File: config.mk
export PLATFORM = asap7
export DESIGN_NAME = hci_mem_mux_static_ctrl
export DESIGN_NICKNAME = d
export VERILOG_FILES = /design/src/rtl/hci_mem_mux_static_ctrl.sv
export SDC_FILE = /design/constraint.sdc
export NUM_CORES = 1
export LEC_CHECK = 0
export BUFFER_PORTS_ARGS = -buffer_cell BUFx2_ASAP7_75t_R
export CORE_MARGIN = 1.2
export CORE_UTILIZATION = 47
export CORNER = BC
export CTS_CLUSTER_SIZE = 10
export DETAILED_ROUTE_END_ITERATION = 8
export PLACE_DENSITY = 0.84
export RECOVER_POWER = 25
export SLEW_MARGIN = 20
export SYNTH_ARGS = -nofsm -noshare
export SYNTH_HDL_FRONTEND = slang
export SYNTH_SLANG_ARGS = --single-unit
File: constraint.sdc
# times in ps, capacitances in fF
create_clock -name clk_i -period 130 [get_ports clk_i]
set_clock_uncertainty 10 [all_clocks]
set_input_delay 32.5 -clock clk_i [delete_from_list [all_inputs] [get_ports clk_i]]
set_output_delay 32.5 -clock clk_i [all_outputs]
set_load 0.5 [all_outputs]
File: src/rtl/hci_mem_mux_static_ctrl.sv
// Round-robin ownership controller for the static TCDM mux: one requester owns the port at a time,
// and sel_o is held until every read counted on the mux output has returned its r_valid.
module hci_mem_mux_static_ctrl #(
  parameter  int unsigned NB_CHAN         = 2,
  parameter  int unsigned MAX_OUTSTANDING = 4,
  localparam int unsigned SW              = $clog2(NB_CHAN-1)+1,
  localparam int unsigned CW              = $clog2(MAX_OUTSTANDING+1)
) (
  input  logic               clk_i,
  input  logic               rst_ni,
  input  logic               clear_i,
  input  logic [NB_CHAN-1:0] claim_i,
  input  logic               mon_req_i,
  input  logic               mon_gnt_i,
  input  logic               mon_wen_i,
  input  logic               mon_r_valid_i,
  output logic [SW-1:0]      sel_o,
  output logic [NB_CHAN-1:0] grant_o,
  output logic               busy_o,
  output logic               stall_o,
  output logic               err_o
);

  typedef enum logic [1:0] {IDLE, OWN, DRAIN} state_e;

  localparam logic [CW-1:0] CNT_MAX = CW'(MAX_OUTSTANDING);

  state_e        state_q, state_d;
  logic [SW-1:0] sel_q, sel_d;
  logic [SW-1:0] last_q, last_d;
  logic [CW-1:0] cnt_q, cnt_d;
  logic          err_q, err_d;

  logic          rd_cnt;
  logic          pick_vld;
  logic [SW-1:0] pick_idx;
  int            cand;

  // Outstanding-read tracking; a read and a response in the same cycle cancel out.
  always_comb begin
    rd_cnt = mon_req_i & mon_gnt_i & mon_wen_i;
    cnt_d  = cnt_q;
    err_d  = err_q;
    if (rd_cnt && !mon_r_valid_i) begin
      if (cnt_q == CNT_MAX) err_d = 1'b1;
      else                  cnt_d = cnt_q + CW'(1);
    end else if (!rd_cnt && mon_r_valid_i) begin
      if (cnt_q == '0) err_d = 1'b1;
      else             cnt_d = cnt_q - CW'(1);
    end
  end

  // First claiming channel after the previous owner, wrapping modulo NB_CHAN.
  always_comb begin
    pick_vld = 1'b0;
    pick_idx = '0;
    cand     = 0;
    for (int i = 1; i <= int'(NB_CHAN); i++) begin
      cand = (int'(last_q) + i) % int'(NB_CHAN);
      if (!pick_vld && claim_i[cand[SW-1:0]]) begin
        pick_vld = 1'b1;
        pick_idx = cand[SW-1:0];
      end
    end
  end

  always_comb begin
    state_d = state_q;
    sel_d   = sel_q;
    last_d  = last_q;
    case (state_q)
      IDLE: begin
        if (pick_vld) begin
          sel_d   = pick_idx;
          last_d  = pick_idx;
          state_d = OWN;
        end
      end
      OWN: begin
        if (!claim_i[sel_q]) state_d = (cnt_d == '0) ? IDLE : DRAIN;
      end
      DRAIN: begin
        if (cnt_d == '0) state_d = IDLE;
      end
      default: state_d = IDLE;
    endcase
  end

  always_ff @(posedge clk_i) begin
    if (!rst_ni || clear_i) begin
      state_q <= IDLE;
      sel_q   <= '0;
      last_q  <= SW'(NB_CHAN-1);
      cnt_q   <= '0;
      err_q   <= 1'b0;
    end else begin
      state_q <= state_d;
      sel_q   <= sel_d;
      last_q  <= last_d;
      cnt_q   <= cnt_d;
      err_q   <= err_d;
    end
  end

  always_comb begin
    grant_o = '0;
    if (state_q == OWN) grant_o[sel_q] = 1'b1;
  end

  assign sel_o   = sel_q;
  assign busy_o  = (state_q != IDLE);
  assign stall_o = (cnt_q == CNT_MAX);
  assign err_o   = err_q;

endmodule

==> results of run 1 <==
## path summary, 6_finish.rpt
path | from | endpoint | slack, ps
worst max-delay path | cnt_q[2]$_SDFF_PP0_ | stall_o | -29
worst min-delay path | rst_ni | last_q$_SDFFE_PP1P_ | 16
worst max register to register | sel_o$_SDFFE_PP0P_ | state_q[1]$_SDFFE_PP0P_ | -13
worst min register to register | last_q$_SDFFE_PP1P_ | last_q$_SDFFE_PP1P_ | 35
## per-layer routing
| metal | wire (um) | track usage |
|---|---|---|
| M7 | 0 | 0 |
| M6 | 0 | 0 |
| M5 | 14 | 0.04821 |
| M4 | 18 | 0.02498 |
| M3 | 74 | 0.08679 |
| M2 | 56 | 0.1019 |
## through the flow
stage / util / instance area [sq um] / setup TNS [ps] / std cells / hold slack (ps)
2_1_floorplan: - / 8.077 / -24.13 / 62 / 33.19
3_3_place_gp: 0.7010 / 10.73 / -88.30 / 113 / 34.10
3_5_place_dp: 0.7010 / 10.73 / -98.67 / 113 / 34.29
4_1_cts: 0.7667 / 11.74 / -163.4 / 123 / 16.00
5_1_grt: 0.7943 / 12.16 / -221.0 / 127 / 15.29
6_report: 0.7943 / 12.16 / -181.7 / 127 / 16.02
## placed cells by master, fill, tap and decap left out
master    instances
OR2x2             1
AND2x2            1
AND3x1            4
AOI221x1          2
INVx1             6
AND4x1            3
AOI21x1           2
OR3x1             1
DFFHQNx2          2
BUFx2            13
INVx2             2
AND2x6            1
NOR3x1            2
BUFx6f            4
NOR2x1            1
OR5x1             1
AO21x1            5
OA21x2            5
OR3x4             1
NAND3x2           1
AND2x4            2
XNOR2x1           1
OA211x2           3
NAND2x1           5
AOI211x1          1
DFFHQNx1          6
BUFx3            23
## layout make-up
class / count / area [sq um]
Multi-Input combinational cell: 43 / 5.059
Timing Repair Buffer: 36 / 3.251
Fill cell: 77 / 3.149
Sequential cell: 8 / 2.362
Tap cell: 28 / 0.8165
Inverter: 8 / 0.3791
Clock buffer: 4 / 0.2916
## sequential cells by signal, summed over array words and instances (netlist names)
signal	count
sel_o	1
state_q	2
err_o	1
cnt_q	3
last_q	1
## timing repair
item | 4_1_cts | 5_1_grt
gates resized for setup | 8 | 3
setup buffers | 6 | 4
pin swaps | 6 | 2
setup endpoints to repair | 10 | 12
## power by group
| part | internal [uW] | total, uW | switching [uW] |
|---|---|---|---|
| clock | 40.6 | 75.2 | 34.5 |
| sequential | 96.7 | 98.6 | 1.92 |
| combinational | 35.4 | 61.3 | 25.9 |
| total | 173 | 235 | 62.3 |
## critical path: cells and delay by family, from the launching register on
family	cells	cell delay, ps
simple gates	1	21
flops	1	46
buf+inv	2	21
## logic make-up after synthesis
kind of cell,Yosys count,synth area share
DFF,8,0.2899
buffers and inverters,11,0.08877
xor gates and xnor gates,1,0.02174
AOI/OAI and AO/OA,18,0.2627
and+or+nand+nor,24,0.3370
==> metrics, run 1 <==
failing checks=negative setup slack; PwrDens=roughly 19,000 nW/um^2; Max-Cap Viols=0; crit-path max cell delay=about 46 ps; Worst-path clk slew=about 12 ps; status=finished, violations left; WL/cell=1.283 um; DP Worst Slack=-17.86 ps; IO Port Bufs=14; Pwr Total=about 240 uW; Synth async-reset ratio=0; post-synth top area share=0.2899; DRC viols=0; share of cells above drive strength 1=0.5960; n_diodes=0; vias per cell=~5.6; Synth Net Count=71; Vert. Die Dim=6.538 um; final antenna-violating net count=0; routability cong.=0.4820; Final Hold Vio Count=0; Worst slew margin=0.9073; H-tree level count=1; Synth area leaders=DFFHQNx1 29%, OA21x2 6.3%, AO21x1 5.4%, NAND2x1 5.4%, AOI221x1 5.1%; GRT Total Usage=0.05245; fin worst setup slack=-29.27 ps; Area Growth Syn to Fin=51.09%; Starting Density=0.5257; Inserted Clock Buffers=3; dpl hpwl=123.7 um; area leader, netlist=DFFHQNx1; Lkg Pwr=0.009448 uW; most frequent cell after synthesis=DFFHQNx1; Avg Inst Size Synth=0.1298 sq um; Slew Limit Fails=0; fmax=6.279 GHz; vias in the first global route=676; Sink Count=8; flops & latches, synth=8; ys flop type=DFFHQNx1; DRT Pass-1 Iters=2; Slew @ Worst Pin=between 20 and 30 ps; final wirelength=~160 um; clock root buffer=BUFx2; initial DRC count=4; via count=711; critical path arrival=~120 ps; final setup violation count=11; worst setup path class=flop to primary output; hold path depth=3; VDD IR-drop max=between 0.005 and 0.006 V; first-pass GRT wire length=270 um; startpoint types=flop; hold buffers post-CTS=0; Mapped Cells=62; Synthesis Warnings=1; Crit-path slowest cell=DFFHQNx2; RSZ-0062 raised after global routing=true; Syn Std Cell Area=8.048 sq um; Seq/Total Area, Yosys=0.2899; Synth cell types=26; pin count of the biggest net entering global routing=9; die area=around 43 sq um; Clk Latency, worst-skew pair=between 20 and 30 ps; worst hold path class=primary input to flop; Tcrit/Tclk final=1.225; CP max FO=2; FP Rows=14; CTS tree=done; I/O pins=15; Die Wd=approximately 6.5 um; CP required=88 ps; nets@finish=109; CP cell instances=INVx2, AND3x1, BUFx3; CP endpoint kind=primary output; worst r2r path cells=5; Max Root-Sink Buffers=2; Core ar.=15.31 sq um; total gr overflow=0; synth cell count leaders=8 x DFFHQNx1, 7 x INVx1, 5 x AO21x1, 5 x NAND2x1, 5 x OA21x2; clock period minus worst slack=159.3 ps
(Power assumes the default switching activity.)
==> run 2: changes to the inputs <==
- CORE_UTILIZATION: 47 -> 50
- PLACE_DENSITY: 0.84 -> 0.85
- clock period: 130 -> 160 ps (I/O delays scaled with it)
==> run 2 against run 1 <==
Net effect:
- the run still ends with negative setup slack unresolved
- critical endpoint is now grant_o[0]
- hold slack gained 9.8 ps
- total power shrank 27%
- register-to-register slack gained 26 ps
- first-iteration DRC count grew 50%
- wire length shrank 12%
- critical path type unchanged
- core utilization shrank 8.3 points
- clock power shrank 31%
==> metrics, run 2 (synthesis gave the netlist of run 1 again) <==
Core ar.=14.90 sq um; CP max FO=3; dpl cells=between 100 and 150; GRT Total Usage=0.04588; final setup violation count=4; sw frac=0.2746; Final Instance Count excl. Fillers=113; critical path arrival=115 ps; Worst slew margin=0.9000; largest registers=cnt_q: 3 flops, state_q: 2 flops; total gr overflow=0; share of cells above drive strength 1=0.5059; startpoint types=flop; most frequent cells in the layout=14 x BUFx2, 12 x BUFx3, 7 x INVx1, 7 x DFFHQNx1; max FFs per register=3; worst setup path class=flop to primary output; IO Port Bufs=14; DRC viols=0; worst hold path class=primary input to flop; sequential power share=0.470; Max Root-Sink Buffers=2; Int Power=123.6 uW; I/O pins=15; dpl hpwl=109 um; R2R setup slack=13 ps; FP Rows=14; WL/cell=1.265 um; n_diodes=0; Starting Density=0.5401; Area Growth Syn to Fin=31.71%; vias per cell=5.248; DRT Pass-1 Iters=3; vias in the first global route=618; area post-placement=9.710 sq um; Final Hold Vio Count=0; fmax=6.066 GHz; Layout fillers=between 80 and 90; Combinational Power Share=0.227; Die Wd=around 6.4 um; PwrDens=16,080 nW/um^2; CP required=110 ps; Core Util, Final=0.7114; failing checks=negative setup slack; CTS tree=done; routability cong.=0.4732; commonest non-fill, non-tap cell in the layout=BUFx2; net switching power=46.81 uW; Sink Count=8; Lkg Pwr=0.007274 uW; DP Worst Slack=0.09195 ps; Inserted Clock Buffers=3; Clk Latency, worst-skew pair=approximately 28 ps; VDD IR-drop max=0.003853 V; die area=41.11 sq um; Vert. Die Dim=6.412 um; Max-Cap Viols=0; nets@finish=between 90 and 100; Slew Limit Fails=0; pin count of the biggest net entering global routing=10; fin worst setup slack=-4.844 ps; final antenna-violating net count=0; H-tree level count=1; Final Instance Area=approximately 11 sq um; final wirelength=143 um; CP endpoint kind=primary output; first-pass GRT wire length=247 um; clock power share=0.303; Slew @ Worst Pin=32.00 ps; Final TNS setup=-13.95 ps; via count=593; Tcrit/Tclk final=1.030; Worst-path clk slew=~12 ps; clock period minus worst slack=164.8 ps; Biggest register=cnt_q; RSZ-0062 raised after global routing=true; clock root buffer=BUFx2; status=finished, violations left; initial DRC count=6
run 2: layout make-up:
class	instances	area, sq um	share of cell area
Multi-Input combinational cell	43	5.001	0.4718
Sequential cell	8	2.347	0.2215
Timing Repair Buffer	23	1.852	0.1747
Tap cell	28	0.8165	0.07703
Inverter	8	0.3645	0.03439
Clock buffer	3	0.2187	0.02063
run 2: metrics by stage:
stage,hold slack [ps],power [uW]
after floorplan,33.19,109.5
after global placement,34.03,118.5
after detailed placement,35.03,119.1
after CTS,25.68,170.5
after global routing,25.67,175.4
final,25.80,170.5
run 2: what timing repair did:
item	4_1_cts	5_1_grt
resized for setup	4	0
hold buffers	0	0
gates cloned	0	0
setup buffers	5	2
endpoints found under the setup margin	4	4
run 2: worst max-delay path, cell delays in order (launching register included):
cell and delay, ps:
DFFHQNx1 42, BUFx3 16, AND3x1 17, BUFx3 12
run 2: worst paths after layout:
check / start / endpoint / cells after the start
max: state_q[1]$_SDFFE_PP0P_ / grant_o[0] / 3
min: rst_ni / last_q$_SDFFE_PP1P_ / 3
max reg2reg: sel_o$_SDFFE_PP0P_ / state_q[1]$_SDFFE_PP0P_ / 5
min reg2reg: last_q$_SDFFE_PP1P_ / last_q$_SDFFE_PP1P_ / 2
run 2: routing by layer:
metal	up-vias	global-route usage	wire (um)
M1	262	-	-
M2	296	0.08661	54
M3	24	0.09035	68
M4	11	0.01715	10
M5	0	0.03109	9
M6	0	0	0
M7	-	0	0
run 2: power groups by stage:
stage / sequential, uW / combinational, uW / clock [uW]
CTS: 80.1 / 38.8 / 51.6
finish: 80.1 / 38.7 / 51.7
global route: 80.2 / 40.8 / 54.4
detailed placement: 82.8 / 36.3 / 0
floorplan: 82.4 / 27.1 / 0
global placement: 82.8 / 35.7 / 0
